[config.mk]
export PLATFORM = asap7
export DESIGN_NAME = clk_div_multi_flat
export DESIGN_NICKNAME = d
export VERILOG_FILES = /design/src/rtl/clk_div_multi_pkg.sv /design/src/rtl/clk_div_multi_if.sv /design/src/rtl/clk_div_multi_chan.sv /design/src/rtl/clk_div_multi.sv /design/src/flat_wrapper.sv
export SDC_FILE = /design/constraint.sdc
export NUM_CORES = 1
export LEC_CHECK = 0
export ABC_AREA = 1
export BUFFER_PORTS_ARGS = -buffer_cell BUFx2_ASAP7_75t_R
export CAP_MARGIN = 20
export CORE_UTILIZATION = 57
export CORNER = BC
export CTS_BUF_LIST = BUFx16f_ASAP7_75t_R
export CTS_CLUSTER_SIZE = 14
export DETAILED_ROUTE_END_ITERATION = 8
export PLACE_DENSITY = 0.81
export SKIP_LAST_GASP = 1
export SYNTH_ARGS = -nofsm -noshare
export SYNTH_HDL_FRONTEND = slang
export SYNTH_SLANG_ARGS = --single-unit
[constraint.sdc]
# times in ps, capacitances in fF
create_clock -name clk -period 270 [get_ports clk]
set_clock_uncertainty 15 [all_clocks]
set_input_delay 13.5 -clock clk [delete_from_list [all_inputs] [get_ports clk]]
set_output_delay 13.5 -clock clk [all_outputs]
set_load 5 [all_outputs]
[src/rtl/clk_div_multi_pkg.sv]
// Shared constants and helpers for the multi-channel programmable clock divider.
package clk_div_pkg;

  // Default divisor / counter width.
  localparam int W_DEF = 16;

  // Smallest divisor that keeps a channel running; anything below turns it off.
  localparam int DIV_MIN = 2;

  // Number of high cycles in one output period for divisor d (floor(d/2)).
  function automatic logic [31:0] half_period(input logic [31:0] d);
    return d >> 5'd1;
  endfunction

endpackage

[src/rtl/clk_div_multi_if.sv]
// Divisor-write bus and per-channel status/clock outputs of clk_div_multi.
interface clk_div_multi_if
  import clk_div_pkg::*;
#(
  parameter int N = 2,
  parameter int W = W_DEF
);
  localparam int CW = (N > 1) ? $clog2(N) : 1;

  logic          wr_en;
  logic [CW-1:0] wr_ch;
  logic [W-1:0]  wr_div;
  logic [N-1:0]  pend;
  logic [N-1:0]  clk_out;
  logic [N-1:0]  tick;

  modport master (
    output wr_en, wr_ch, wr_div,
    input  pend, clk_out, tick
  );

  modport slave (
    input  wr_en, wr_ch, wr_div,
    output pend, clk_out, tick
  );
endinterface

[src/rtl/clk_div_multi_chan.sv]
// One divider channel: period counter, active/pending divisor registers,
// boundary-aligned divisor update and (with CLK_DIV_ODD_DUTY50_EN defined)
// a negedge stage that evens out the duty cycle for odd divisors.
module clk_div_chan
  import clk_div_pkg::*;
#(
  parameter int           W       = W_DEF,
  parameter logic [W-1:0] RST_DIV = W'(500)
) (
  input  logic         clk,
  input  logic         rst,
  input  logic         wr_sel_i,
  input  logic [W-1:0] wr_div_i,
  output logic         pend_o,
  output logic         clk_out_o,
  output logic         tick_o
);

  logic [W-1:0] cnt_q, cnt_d;
  logic [W-1:0] div_q, div_d;
  logic [W-1:0] pend_div_q, pend_div_d;
  logic         pend_q, pend_d;
  logic         clk_out_q, clk_out_d;
  logic         tick_q, tick_d;

  logic         active_s;
  logic         last_s;
  logic         bound_s;
  logic [W-1:0] half_s;

  // A divisor below DIV_MIN parks the channel; every edge is then a boundary.
  assign active_s = (div_q >= W'(DIV_MIN));
  assign last_s   = active_s && (cnt_q == (div_q - W'(1)));
  assign bound_s  = !active_s || last_s;
  assign half_s   = W'(half_period(32'(div_q)));

  // Next-state: count, and swap in a new divisor only at a period boundary.
  always_comb begin
    cnt_d      = cnt_q;
    div_d      = div_q;
    pend_div_d = pend_div_q;
    pend_d     = pend_q;
    clk_out_d  = active_s && (cnt_q < half_s);
    tick_d     = last_s;
    if (bound_s) begin
      cnt_d = W'(0);
      if (wr_sel_i) begin
        // A write landing on the boundary wins over any older pending value.
        div_d  = wr_div_i;
        pend_d = 1'b0;
      end else if (pend_q) begin
        div_d  = pend_div_q;
        pend_d = 1'b0;
      end else begin
        div_d  = div_q;
      end
    end else begin
      cnt_d = cnt_q + W'(1);
      if (wr_sel_i) begin
        // Last write before the boundary wins.
        pend_div_d = wr_div_i;
        pend_d     = 1'b1;
      end else begin
        pend_div_d = pend_div_q;
      end
    end
  end

  // Channel state registers with asynchronous active-low reset.
  always_ff @(posedge clk or negedge rst) begin
    if (!rst) begin
      cnt_q      <= W'(0);
      div_q      <= RST_DIV;
      pend_div_q <= W'(0);
      pend_q     <= 1'b0;
      clk_out_q  <= 1'b0;
      tick_q     <= 1'b0;
    end else begin
      cnt_q      <= cnt_d;
      div_q      <= div_d;
      pend_div_q <= pend_div_d;
      pend_q     <= pend_d;
      clk_out_q  <= clk_out_d;
      tick_q     <= tick_d;
    end
  end

  assign pend_o = pend_q;
  assign tick_o = tick_q;

`ifdef CLK_DIV_ODD_DUTY50_EN
  logic neg_q;

  // Half-cycle delayed copy of the divided clock for odd-divisor stretching.
  always_ff @(negedge clk or negedge rst) begin
    if (!rst) begin
      neg_q <= 1'b0;
    end else begin
      neg_q <= clk_out_q;
    end
  end

  // Odd divisors get their high phase extended by half a clk cycle.
  assign clk_out_o = div_q[0] ? (clk_out_q | neg_q) : clk_out_q;
`else
  assign clk_out_o = clk_out_q;
`endif

endmodule

[src/rtl/clk_div_multi.sv]
// N-channel programmable clock divider top: decodes divisor writes to the
// addressed channel and instantiates one clk_div_chan per channel.
// Optional build macro: CLK_DIV_ODD_DUTY50_EN (50% duty for odd divisors).
module clk_div_multi
  import clk_div_pkg::*;
#(
  parameter int             N       = 2,
  parameter int             W       = W_DEF,
  parameter logic [N*W-1:0] DIV_RST = {16'd500, 16'd50}
) (
  input  logic           clk,
  input  logic           rst,
  clk_div_multi_if.slave bus
);

  localparam int CW = (N > 1) ? $clog2(N) : 1;

  logic [N-1:0] pend_s;
  logic [N-1:0] clk_out_s;
  logic [N-1:0] tick_s;

  // Channel numbers >= N match no instance, so such writes are dropped.
  for (genvar i = 0; i < N; i++) begin : g_ch
    logic wr_sel_s;

    assign wr_sel_s = bus.wr_en && (bus.wr_ch == CW'(i));

    clk_div_chan #(
      .W       (W),
      .RST_DIV (DIV_RST[i*W +: W])
    ) u_chan (
      .clk       (clk),
      .rst       (rst),
      .wr_sel_i  (wr_sel_s),
      .wr_div_i  (bus.wr_div),
      .pend_o    (pend_s[i]),
      .clk_out_o (clk_out_s[i]),
      .tick_o    (tick_s[i])
    );
  end

  assign bus.pend    = pend_s;
  assign bus.clk_out = clk_out_s;
  assign bus.tick    = tick_s;

endmodule
[src/flat_wrapper.sv]
// flat-port wrapper written by rule: the top's interface ports become plain ports
module clk_div_multi_flat import clk_div_pkg::*;
#(
  parameter int             N       = 2,
  parameter int             W       = W_DEF,
  parameter logic [N*W-1:0] DIV_RST = {16'd500, 16'd50}
)
  (clk, rst, bus_wr_en, bus_wr_ch, bus_wr_div, bus_pend, bus_clk_out, bus_tick);
  clk_div_multi_if #(.N(N), .W(W)) bus_i ();
  input  logic clk;
  input  logic rst;
  input wire logic [$bits(bus_i.wr_en)-1:0] bus_wr_en;
  input wire logic [$bits(bus_i.wr_ch)-1:0] bus_wr_ch;
  input wire logic [$bits(bus_i.wr_div)-1:0] bus_wr_div;
  output wire logic [$bits(bus_i.pend)-1:0] bus_pend;
  output wire logic [$bits(bus_i.clk_out)-1:0] bus_clk_out;
  output wire logic [$bits(bus_i.tick)-1:0] bus_tick;
  assign bus_i.wr_en = bus_wr_en;
  assign bus_i.wr_ch = bus_wr_ch;
  assign bus_i.wr_div = bus_wr_div;
  assign bus_pend = bus_i.pend;
  assign bus_clk_out = bus_i.clk_out;
  assign bus_tick = bus_i.tick;
  clk_div_multi #(.N(N), .W(W), .DIV_RST(DIV_RST)) u_core (.clk(clk), .rst(rst), .bus(bus_i));
endmodule
; Word-level counts from Yosys, hierarchy flattened
; Index checks and enable logic that the tools add are counted.
[op_classes]
bitwise_logic = 3
n_addsub = 4
magnitude_cmp = 4
n_reduce_logical = 18
mux = 10
n_eq_ne = 2
[op_table]
columns = operator, count
row1 = $mux 16, 6
row2 = $add 16x1->16 const B, 2
row3 = $eq 16x16->1, 2
row4 = $ge 16x2->1 const B, 2
row5 = $lt 16x15->1, 2
row6 = $sub 16x1->16 const B, 2
row7 = $reduce_and 2->1, 4
row8 = $reduce_bool 2->1, 4
row9 = $logic_and 1x1->1, 6
row10 = $mux 1, 4
row11 = $not 1->1, 3
row12 = $logic_not 1->1, 2
row13 = $logic_or 1x1->1, 2
[totals]
inputBits = 20
output_inout_bits = 6
elab_cells = 53
regBits = 102

; Longest topological paths before layout
; Gate-level depths: netlist of the first run.
[depth]
word_depth = 6
ltp_mapped = 15
ltp_nobuf = 13

; By module
; From an unflattened synthesis of the first run, not the netlist that was laid out.
[unflattened]
hier_cells = 981
hier_area_um2 = 127.079
[modules_own_cells]
columns = module, instances, area_each_um2, cells_per_inst, seq_area_each_um2
row1 = clk_div_chan, 2, 63.423, 489, 19.333
row2 = clk_div_multi, 1, 0.233, 3, 0.000

; Worst setup path after synthesis of the first run
; Ideal clock, no wire load.
[synth_path]
path_type = reg-to-reg
startpoint = reg u_core.g_ch[0].u_chan.div_q[3]
endpoint = reg u_core.g_ch[0].u_chan.pend_div_q[3]
setup_ps = 14.9
setup_slack_ps = -34.7
synth_period_minus_slack_ps = 304.7
arrival_ps = 274.8
path_stages_with_launch = 15
required_ps = 240.1
path_buffers = 2
path_cell_list = DFFASRHQNx1 -> NAND2x2 -> NOR2x2 -> NAND2x2 -> NOR2x2 -> NAND2x1 -> XOR2x1 -> INVx2 -> NOR2x1 -> NAND3x1 -> OAI21x1 -> BUFx6f -> BUFx12f -> OAI21x1 -> NAND2x2
[synth_via]
elab_chain_cells = 6
elab_cells_between_ends = 8
cone_classes = add/sub: 1 / order compare: 1 / eq/ne: 1 / bitwise: 1 / reduce/logical: 4
[synth_rtl]
columns = element, line
row1 = start: declaration, clk_div_multi_chan.sv:20  ; logic [W-1:0] div_q, div_d;
row2 = start signal: assignment, clk_div_multi_chan.sv:80  ; div_q <= div_d;
row3 = $sub 16x1->16, clk_div_multi_chan.sv:33  ; assign last_s = active_s && (cnt_q == (div_q - W'(1)));
row4 = $eq 16x16->1, clk_div_multi_chan.sv:33
row5 = $logic_and 1x1->1, clk_div_multi_chan.sv:33
row6 = $logic_or 1x1->1 *, clk_div_multi_chan.sv:34  ; assign bound_s = !active_s || last_s;
row7 = $not 1->1 (no line) *, -
row8 = $reduce_and 2->1 (no line) *, -
row9 = end signal: assignment, clk_div_multi_chan.sv:81  ; pend_div_q <= pend_div_d;
row10 = end: declaration, clk_div_multi_chan.sv:21  ; logic [W-1:0] pend_div_q, pend_div_d;
; Every way passes the cells marked *; elsewhere a longest branch is shown, timed or not.
; A chain may end at the register's enable or synchronous reset.

; Final worst setup path of the first run
[layout_path]
startpoint = reg u_core.g_ch[0].u_chan.div_q[2]
endpoint = reg u_core.g_ch[0].u_chan.pend_div_q[4]
; Same word-level chain as after synthesis.

==> reports/results.tsv, run 1 <==
metric	value	unit
grt_pass1_wl	3970	µm
reg2regPathDepth	13	
dp_slack	-18.2	ps
initial_core_util	57.7	%
whs	-0.769	ps
layout_common_cells	INVx1 (141), BUFx3 (116), OAI21x1 (111), NAND2x1 (108)	
synth_cell_type_count	42	
die_h	16.4	µm
wire_per_inst	1.96	µm
finalWorstSetupSlack	-24.8	ps
cts_buffers	9	
clock-sinks	102	
min_period	295	ps
nNetsFinal	1206	
finalPower	4170	µW
wl_m2	887	µm
io_buffers	25	
finalWirelength	2550	µm
drc_errors	0	
htreeDepth	3	
grt_max_degree	49	
via_count	8740	
violations	hold timing, setup timing	
finalMaxSlewViolations	0	
worst-setup-path-type	flop to flop	
synthFlopType	DFFASRHQNx1	
die_x	16.4	µm
powerDensity	28400	mW/mm²
dp_hpwl	1690	µm
synth_top_area_share	32.6	%
hold_class	input pin to async pin	
area_delta_synth_final	23.6	%
synth_area	119	µm²
maxSlewHeadroom	69.1	%
finalSetupViolations	98	
layout_commonest_cell	INVx1	
synth_top_area_cell	DFFASRHQNx1	
critPathSlowestCell	DFFASRHQNx1	
yosysWarnings	1	
cp_cell_sequence	NAND2x2 > NOR2x2 > NAND2x2 > XOR2x1 > XOR2x1 > NOR2x1 > NAND2x1 > NOR2x1 > AOI21x1 > BUFx6f > BUFx6f > NAND3x1 > NAND2x2	
synth-seq-cells	102	
async_reset_ff_share	100	%
drt_iter0_markers	160	
clk_latency	39	ps
ys_seq_area_share	32.6	%
clk_path_buf_depth	2	
p_leak	0.0893	µW
fillerInstances	853	
grt_pass1_vias	7908	
cp_common_cell	NAND2x2	
syn_inst	908	
rows	53	
rsz0062_at_grt	yes	
timing.critical_path.from_type	flop	
worst_pin_slew	99.0	ps
finalWeightedCongestion	0.556	
wl_m4	303	µm
wl_m3	1300	µm
fin_crit_sh	109	%
synth_area_leaders	DFFASRHQNx1 (33%), OAI21x1 (11%), NAND2x1 (8.0%), NAND3x1 (7.2%), NOR2x1 (6.3%)	
grtUsageTotal	11.7	%
syn_area_per_cell	0.131	µm²
slowest_delay	49	ps
ant_nets	0	
fp.dieArea	270	µm²
firstDrtPassIters	4	
status	complete, but fails checks	
maxCapViolCount	0	
drive_above_1_share	30.0	%
rrSetupSlack	-25	ps
pin_count	26	
clk_pin_slew	13	ps
end_kind	flop	
hold_violations	5	
ctsRootBufferMaster	BUFx16f	
worstReg2RegStart	u_core.g_ch[0].u_chan.div_q[2]$_DFFE_PN0P_	
r2r_end	u_core.g_ch[0].u_chan.pend_div_q[4]$_DFFE_PN0P_	
cts_tree	done	
grt_overflow	0	
peakVddDrop	8.97	mV
cp.required	282	ps
diodes	0	
core-area	206	µm²
arrival	307	ps
cp_max_fo	6	
viasPerCell	6.74	
max_freq	3.39	GHz
final cells by class:
type	instances	area, µm²	share of cell area (%)
multi-input combinational	607	68.6	46.8
tie	102	4.46	3.04
sequential	102	38.7	26.4
clock inverter	7	1.39	0.944
clock buffer	9	2.89	1.97
tap	106	3.09	2.11
inverter	144	6.42	4.37
timing repair buffer	220	21.2	14.4
what timing repair did:
item	CTS	global route
pin swaps	19	31
resized for setup	47	17
endpoints found under the setup margin	96	98
setup buffers	10	11
hold buffers	43	0
endpoints found under the hold margin	134	0
cloned	11	2
metrics by stage:
step / utilization, % / cells / instance area (µm²) / TNS [ps]
finish: 71.4 / 1297 / 147 / -1607
global route: 71.4 / 1297 / 147 / -2276
global placement: 65.1 / 1208 / 134 / -753
floorplan: - / 1009 / 124 / -2600
CTS: 70.7 / 1288 / 145 / -1289
detailed placement: 65.1 / 1208 / 134 / -1103
sequential cells by signal, indices dropped and copies added, names as in the netlist:
| signal | cells |
|---|---|
| u_core.g_ch.u_chan.cnt_q | 32 |
| u_core.g_ch.u_chan.div_q | 32 |
| u_core.g_ch.u_chan.pend_div_q | 32 |
| u_core.g_ch.u_chan.clk_out_o | 2 |
| u_core.g_ch.u_chan.pend_o | 2 |
| u_core.g_ch.u_chan.tick_o | 2 |
worst max path at each step:
| stage | startpoint | to | slack, ps | cells past startpoint |
|---|---|---|---|---|
| final | u_core.g_ch[0].u_chan.div_q[2]$_DFFE_PN0P_ | u_core.g_ch[0].u_chan.pend_div_q[4]$_DFFE_PN0P_ | -25 | 13 |
| after global routing | u_core.g_ch[1].u_chan.div_q[1]$_DFFE_PN0P_ | u_core.g_ch[1].u_chan.div_q[0]$_DFFE_PN0P_ | -31 | 16 |
| after CTS | u_core.g_ch[0].u_chan.div_q[1]$_DFFE_PN1P_ | u_core.g_ch[0].u_chan.pend_div_q[4]$_DFFE_PN0P_ | -18 | 13 |
| after detailed placement | u_core.g_ch[1].u_chan.div_q[5]$_DFFE_PN1P_ | u_core.g_ch[1].u_chan.pend_div_q[12]$_DFFE_PN0P_ | -18 | 13 |
| after global placement | u_core.g_ch[1].u_chan.div_q[4]$_DFFE_PN1P_ | u_core.g_ch[1].u_chan.pend_div_q[10]$_DFFE_PN0P_ | -13 | 13 |
| after floorplan | u_core.g_ch[0].u_chan.div_q[3]$_DFFE_PN0P_ | u_core.g_ch[0].u_chan.pend_div_q[3]$_DFFE_PN0P_ | -34 | 14 |
metal layers:
metal / vias to the layer above / GRT usage, % / share of wire [%]
M4: 38 / 2.67 / 12
M3: 583 / 23.5 / 51
M6: 0 / 0 / 0
M5: 0 / 2.82 / 2.2
M7: - / 0 / 0
M1: 3338 / - / -
M2: 4781 / 28.0 / 35
Yosys cell counts, types with 2 or more instances:
cell         count
AND2x2          19
AND3x1          36
AND3x2           3
AND4x1           3
AND5x1           4
AO21x1          47
AO221x1          3
AO22x1           3
AOI21x1         17
AOI22x1          6
BUFx12f          3
BUFx2           30
BUFx3            3
BUFx4f           5
BUFx5            2
BUFx6f           9
DFFASRHQNx1    102
INVx1          142
MAJx2            4
NAND2x1        108
NAND2x2         14
NAND3x1         53
NOR2x1          85
NOR2x2           4
NOR3x1           8
OA211x2          3
OA21x2           9
OAI21x1        111
OAI22x1          2
OR2x2            2
OR4x1            6
XNOR2x2         16
XOR2x1           3
XOR2x2          35
power by group:
group | switching [µW] | internal, µW | leakage, µW
Sequential | 145 | 718 | 0.0114
Combinational | 1430 | 1290 | 0.0744
Clock | 264 | 325 | 0.00354
Total | 1840 | 2330 | 0.0893
critical path: cells and delay by family, from the launching register on:
family / cells / cell delay, ps
XOR/XNOR: 2 / 46
AO/OA/AOI/OAI: 1 / 14
AND/OR/NAND/NOR: 8 / 112
buffers and inverters: 2 / 36
flip-flops: 1 / 49
cells by family after synthesis:
kind of cell	after synthesis	share of synthesized area [%]
buffers and inverters	198	10.2
other	1	0.0369
adders and majority gates	4	0.442
xor gates and xnor gates	54	7.33
and+or+nand+nor	347	30.5
AOI/OAI and AO/OA	202	18.9
DFF	102	32.6
Note: power is estimated with default switching activity, not from simulation.
==> run 2, diff against run 1 <==
- BUFFER_PORTS_ARGS: -buffer_cell BUFx2_ASAP7_75t_R -> default
- DONT_BUFFER_PORTS: default -> 1
- PLACE_DENSITY: 0.81 -> 0.8
==> reports/results.tsv, run 2 (synthesized netlist as in run 1, its figures left out) <==
metric	value	unit	change
reg_top3	u_core.g_ch.u_chan.cnt_q: 32 flops, u_core.g_ch.u_chan.div_q: 32 flops, u_core.g_ch.u_chan.pend_div_q: 32 flops		
diodes	0		unchanged
clock-sinks	102		unchanged
max_freq	3.46	GHz	+1.9%
io_buffers	0		-100%
rsz0062_at_grt	yes		
drt_iter0_markers	202		+26%
finalWirelength	2530	µm	-0.47%
hold_violations	0		-5
cts_buffers	9		unchanged
reg2regPathDepth	11		-2
layout_commonest_cell	INVx1		
maxSlewHeadroom	58.6	%	-10 points
nNetsFinal	1184		-1.8%
hold_class	input pin to flop		
worstReg2RegStart	u_core.g_ch[0].u_chan.div_q[1]$_DFFE_PN1P_		
timing.critical_path.from_type	flop		
rrSetupSlack	-19	ps	+5 ps
drive_above_1_share	28.4	%	-1.6 points
firstDrtPassIters	4		unchanged
ant_nets	0		unchanged
die_h	16.4	µm	unchanged
clk_pin_slew	13	ps	about the same
pin_count	26		unchanged
grt_pass1_wl	3920	µm	-1.5%
cp_max_fo	19		+13
violations	setup timing		
drc_errors	0		unchanged
multiInputGateArea	68.4	µm²	-0.28%
die_x	16.4	µm	unchanged
worst-setup-path-type	flop to flop		
r2r_end	u_core.g_ch[0].u_chan.cnt_q[9]$_DFF_PN0_		
finalSetupViolations	97		-1.0%
p_leak	0.0853	µW	-4.4%
clk_latency	41	ps	about the same
wire_per_inst	1.99	µm	+1.2%
min_from	bus_wr_div[4]		
finalWeightedCongestion	0.550		-1.0%
status	complete, but fails checks		
end_kind	flop		
dp_hpwl	1640	µm	-2.8%
core-area	206	µm²	unchanged
finalMaxSlewViolations	0		unchanged
whs_endpoint	u_core.g_ch[0].u_chan.div_q[4]$_DFFE_PN1P_		
fin_crit_sh	107	%	-2.0 points
grt_max_degree	81		+65%
layout_common_cells	INVx1 (142), OAI21x1 (111), NAND2x1 (107), BUFx3 (106)		
grt_pass1_vias	7680		-2.9%
ctsRootBufferMaster	BUFx16f		
finalWorstSetupSlack	-19.4	ps	+5.37 ps
cp.required	278	ps	-4 ps
worst_pin_slew	133	ps	+33.6 ps
arrival	297	ps	-10 ps
finish.utilization	70.0	%	-1.3 points
via_count	8689		-0.58%
seqCellArea	38.7	µm²	unchanged
fp.dieArea	270	µm²	unchanged
holdPathStages	5		
powerDensity	28600	mW/mm²	+0.84%
peakVddDrop	8.43	mV	-6.0%
cts_tree	done		
area_delta_synth_final	21.3	%	
min_period	289	ps	-5.37 ps
grtUsageTotal	11.5	%	-0.13 points
maxCapViolCount	0		unchanged
viasPerCell	6.81		+1.1%
clk_path_buf_depth	2		unchanged
initial_core_util	57.7	%	unchanged
dp_slack	-22.2	ps	-4.03 ps
grt_overflow	0		unchanged
rows	53		unchanged
htreeDepth	3		unchanged
fillerInstances	867		+1.6%
run 2: worst max-delay path by stage:
stage	from	to	cells past startpoint
floorplan	u_core.g_ch[0].u_chan.div_q[3]$_DFFE_PN0P_	u_core.g_ch[0].u_chan.pend_div_q[3]$_DFFE_PN0P_	14
global placement	u_core.g_ch[1].u_chan.div_q[4]$_DFFE_PN1P_	u_core.g_ch[1].u_chan.div_q[0]$_DFFE_PN0P_	13
detailed placement	u_core.g_ch[1].u_chan.div_q[4]$_DFFE_PN1P_	u_core.g_ch[1].u_chan.div_q[2]$_DFFE_PN1P_	13
CTS	u_core.g_ch[0].u_chan.div_q[2]$_DFFE_PN0P_	u_core.g_ch[0].u_chan.pend_div_q[7]$_DFFE_PN0P_	12
global route	u_core.g_ch[1].u_chan.div_q[3]$_DFFE_PN0P_	u_core.g_ch[1].u_chan.div_q[9]$_DFFE_PN0P_	14
finish	u_core.g_ch[0].u_chan.div_q[1]$_DFFE_PN1P_	u_core.g_ch[0].u_chan.cnt_q[9]$_DFF_PN0_	11
run 2: final cells by class:
type	count	share of cell area [%]
Clock buffer	9	2.01
Clock inverter	7	0.790
Timing Repair Buffer	198	13.1
Tie cell	102	3.10
Tap cell	106	2.15
Sequential cell	102	26.9
Multi-Input combinational cell	607	47.5
Inverter	144	4.44
run 2: repair_timing:
| action | CTS | global route |
|---|---|---|
| setup buffers | 4 | 6 |
| hold endpoints to repair | 166 | 1 |
| hold buffers | 63 | 1 |
| setup endpoints to repair | 95 | 98 |
| gates cloned | 7 | 1 |
| pin swaps | 24 | 17 |
run 2: critical path, stage by stage (launching register included):
cell and delay (ps):
DFFASRHQNx1 49, NAND2x2 16, NOR2x2 18, NAND2x2 21, XOR2x1 25, XOR2x1 20, NOR2x1 10, NAND2x1 11
NOR2x1 10, AOI21x1 20, BUFx6f 22, AND3x1 23
run 2: where the power goes:
group          internal (µW)  switching, µW  total, µW
Sequential               718            150        869
Combinational           1260           1410       2660
Clock                    325            264        589
Total                   2300           1820       4120
run 2: routing by layer:
layer  up-vias  GRT usage (%)  routed length, µm
M6           0              0                  0
M7           -              0                  0
M4          49           2.39                293
M3         580           23.6               1290
M2        4764           27.9                890
M1        3296              -                  -
M5           0           2.42                 56
run 2: per-stage QoR:
| step | TNS (ps) | cells | hold slack (ps) | instance area, µm² | total power [µW] |
|---|---|---|---|---|---|
| 2_1_floorplan | -2600 | 1009 | -27.3 | 124 | 2910 |
| 3_3_place_gp | -958 | 1177 | -10.5 | 131 | 3340 |
| 3_5_place_dp | -1162 | 1177 | -10.5 | 131 | 3370 |
| 4_1_cts | -840 | 1267 | 0.142 | 143 | 4040 |
| 5_1_grt | -2008 | 1275 | 0.386 | 144 | 4250 |
| 6_report | -1266 | 1275 | 2.32 | 144 | 4120 |
==> run 3, diff against run 2 <==
- PLACE_DENSITY: 0.8 -> 0.77
- clock period: 270 -> 360 ps (I/O delays scaled with it)
==> reports/results.tsv, run 3 (synthesized netlist as in run 1, its figures left out) <==
metric	value	unit	change
cp_common_cell	NAND2x1		
peakVddDrop	5.91	mV	-30%
min_period	356	ps	+66.7 ps
grt_pass1_vias	7332		-4.5%
critPathSlowestCell	DFFASRHQNx1		
grt_overflow	0		unchanged
hold_violations	1		+1
dp_hpwl	1510	µm	-7.6%
p_leak	0.0687	µW	-19%
rsz0062_at_grt	no		
cts_tree	done		
hold_class	input pin to async pin		
layout_commonest_cell	INVx1		
maxCapViolCount	0		unchanged
fp.dieArea	270	µm²	unchanged
grt_pass1_wl	3490	µm	-11%
finalWorstSetupSlack	3.83	ps	+23.3 ps
wire_per_inst	1.80	µm	-9.3%
drive_above_1_share	20.4	%	-8.0 points
initial_core_util	57.7	%	unchanged
clk_path_buf_depth	2		unchanged
clk_latency	40	ps	about the same
fin_crit_sh	98.9	%	-8.3 points
grt_max_degree	74		-8.6%
htreeDepth	3		unchanged
whs	-0.525	ps	-2.84 ps
worst_pin_slew	204	ps	+71.8 ps
end_kind	flop		
tns	0	ps	+1266 ps
finalMaxSlewViolations	0		unchanged
placed_cells	1079		-8.3%
finalPower	2720	µW	-34%
viasPerCell	6.83		+0.15%
area_delta_synth_final	10.2	%	
cts_buffers	9		unchanged
io_buffers	0		unchanged
timing.critical_path.from_type	flop		
finalWeightedCongestion	0.568		+3.3%
violations	hold timing		
rows	53		unchanged
ctsRootBufferMaster	BUFx16f		
finalWirelength	2100	µm	-17%
via_count	7958		-8.4%
max_freq	2.81	GHz	-19%
drt_iter0_markers	164		-19%
clk_pin_slew	12	ps	about the same
cp_max_fo	31		+12
die_x	16.4	µm	unchanged
postLayoutCellArea	131	µm²	-9.1%
cp.required	371	ps	+93 ps
dp_slack	37.6	ps	+59.8 ps
firstDrtPassIters	4		unchanged
maxSlewHeadroom	36.1	%	-22 points
final_cells	1166		-8.5%
critPathTopFamily	simple AND/OR/NAND/NOR gates		
cp_num_buf_inv	3		+2
diodes	0		unchanged
ant_nets	0		unchanged
drc_errors	0		unchanged
status	complete, but fails checks		
finalSetupViolations	0		-100%
worst-setup-path-type	flop to flop		
grtUsageTotal	9.90	%	-1.6 points
pin_count	26		unchanged
nNetsFinal	1075		-9.2%
placed_cell_area	122	µm²	-7.0%
die_h	16.4	µm	unchanged
core-area	206	µm²	unchanged
arrival	367	ps	+70 ps
clock-sinks	102		unchanged
reg_top3	u_core.g_ch.u_chan.cnt_q: 32 flops, u_core.g_ch.u_chan.div_q: 32 flops, u_core.g_ch.u_chan.pend_div_q: 32 flops		
powerDensity	20800	mW/mm²	-27%
cp_cell_sequence	NAND2x1 > NOR2x2 > NAND2x2 > XOR2x2 > XOR2x2 > NOR2x1 > NAND2x1 > NOR2x1 > AOI21x1 > BUFx6f > NAND3x1 > BUFx2 > NAND2x1 > BUFx2		
layout_common_cells	INVx1 (142), OAI21x1 (111), NAND2x1 (108), DFFASRHQNx1 (102), TIEHIx1 (102)		
slowest_delay	55	ps	+5 ps
==> run 3: changes by cell type in the layout (fill, tap and decap cells not counted), sizes merged <==
cell     before  now
CKINVDC       2    0
INV         149  151
BUF         207   98
==> run 3: final timing paths <==
check                                                            startpoint                                               end  depth (start not counted)  slack [ps]
max                              u_core.g_ch[1].u_chan.div_q[1]$_DFFE_PN0P_  u_core.g_ch[1].u_chan.pend_div_q[14]$_DFFE_PN0P_                         14           4
min                                                                     rst        u_core.g_ch[0].u_chan.div_q[3]$_DFFE_PN0P_                          3        -0.5
max reg2reg                      u_core.g_ch[1].u_chan.div_q[1]$_DFFE_PN0P_  u_core.g_ch[1].u_chan.pend_div_q[14]$_DFFE_PN0P_                         14           4
min reg2reg                u_core.g_ch[1].u_chan.pend_div_q[12]$_DFFE_PN0P_  u_core.g_ch[1].u_chan.pend_div_q[12]$_DFFE_PN0P_                          3          31
max in group asynchronous                                               rst        u_core.g_ch[1].u_chan.div_q[8]$_DFFE_PN1P_                          3         240
min in group clk                                              bus_wr_div[9]   u_core.g_ch[0].u_chan.pend_div_q[9]$_DFFE_PN0P_                          4           3
==> run 3: worst register-to-register path: cells and delay by family, from the launching register on <==
| family | cells | stage delay [ps] |
|---|---|---|
| DFF | 1 | 55 |
| and+or+nand+nor | 8 | 146 |
| buffers and inverters | 3 | 55 |
| AOI/OAI and AO/OA | 1 | 19 |
| xor gates and xnor gates | 2 | 56 |
==> run 3: power breakdown <==
| group | internal (µW) | switching [µW] | total (µW) | leakage, µW |
|---|---|---|---|---|
| Combinational | 689 | 905 | 1590 | 0.0541 |
| Sequential | 539 | 167 | 707 | 0.0114 |
| Clock | 236 | 178 | 414 | 0.00328 |
| Total | 1460 | 1250 | 2720 | 0.0687 |
==> run 3: metrics by stage <==
stage                     utilization (%)  hold WS, ps
after floorplan                         -        -22.8
after global placement               59.4        -5.98
after detailed placement             59.4        -5.77
after CTS                            63.6        0.134
after global routing                 63.6         1.67
final                                63.6       -0.525
==> run 3: area by class of cell <==
type	instances	area (µm²)
Fill cell	1090	74.8
Tap cell	106	3.09
Inverter	144	6.36
Clock inverter	7	0.510
Tie cell	102	4.46
Sequential cell	102	38.7
Clock buffer	9	2.89
Multi-Input combinational cell	607	67.8
Timing Repair Buffer	89	6.97
==> run 3: routing by layer <==
metal | vias up | GRT usage [%] | wire (µm)
M7 | - | 0 | 0
M6 | 0 | 0 | 0
M5 | 0 | 2.04 | 38
M4 | 33 | 1.51 | 158
M3 | 410 | 20.0 | 1060
M2 | 4438 | 24.8 | 847
M1 | 3077 | - | -
==> run 3: timing repair <==
action,in CTS,in global routing
endpoints found under the hold margin,166,1
hold buffers,70,1
setup buffers,0,0
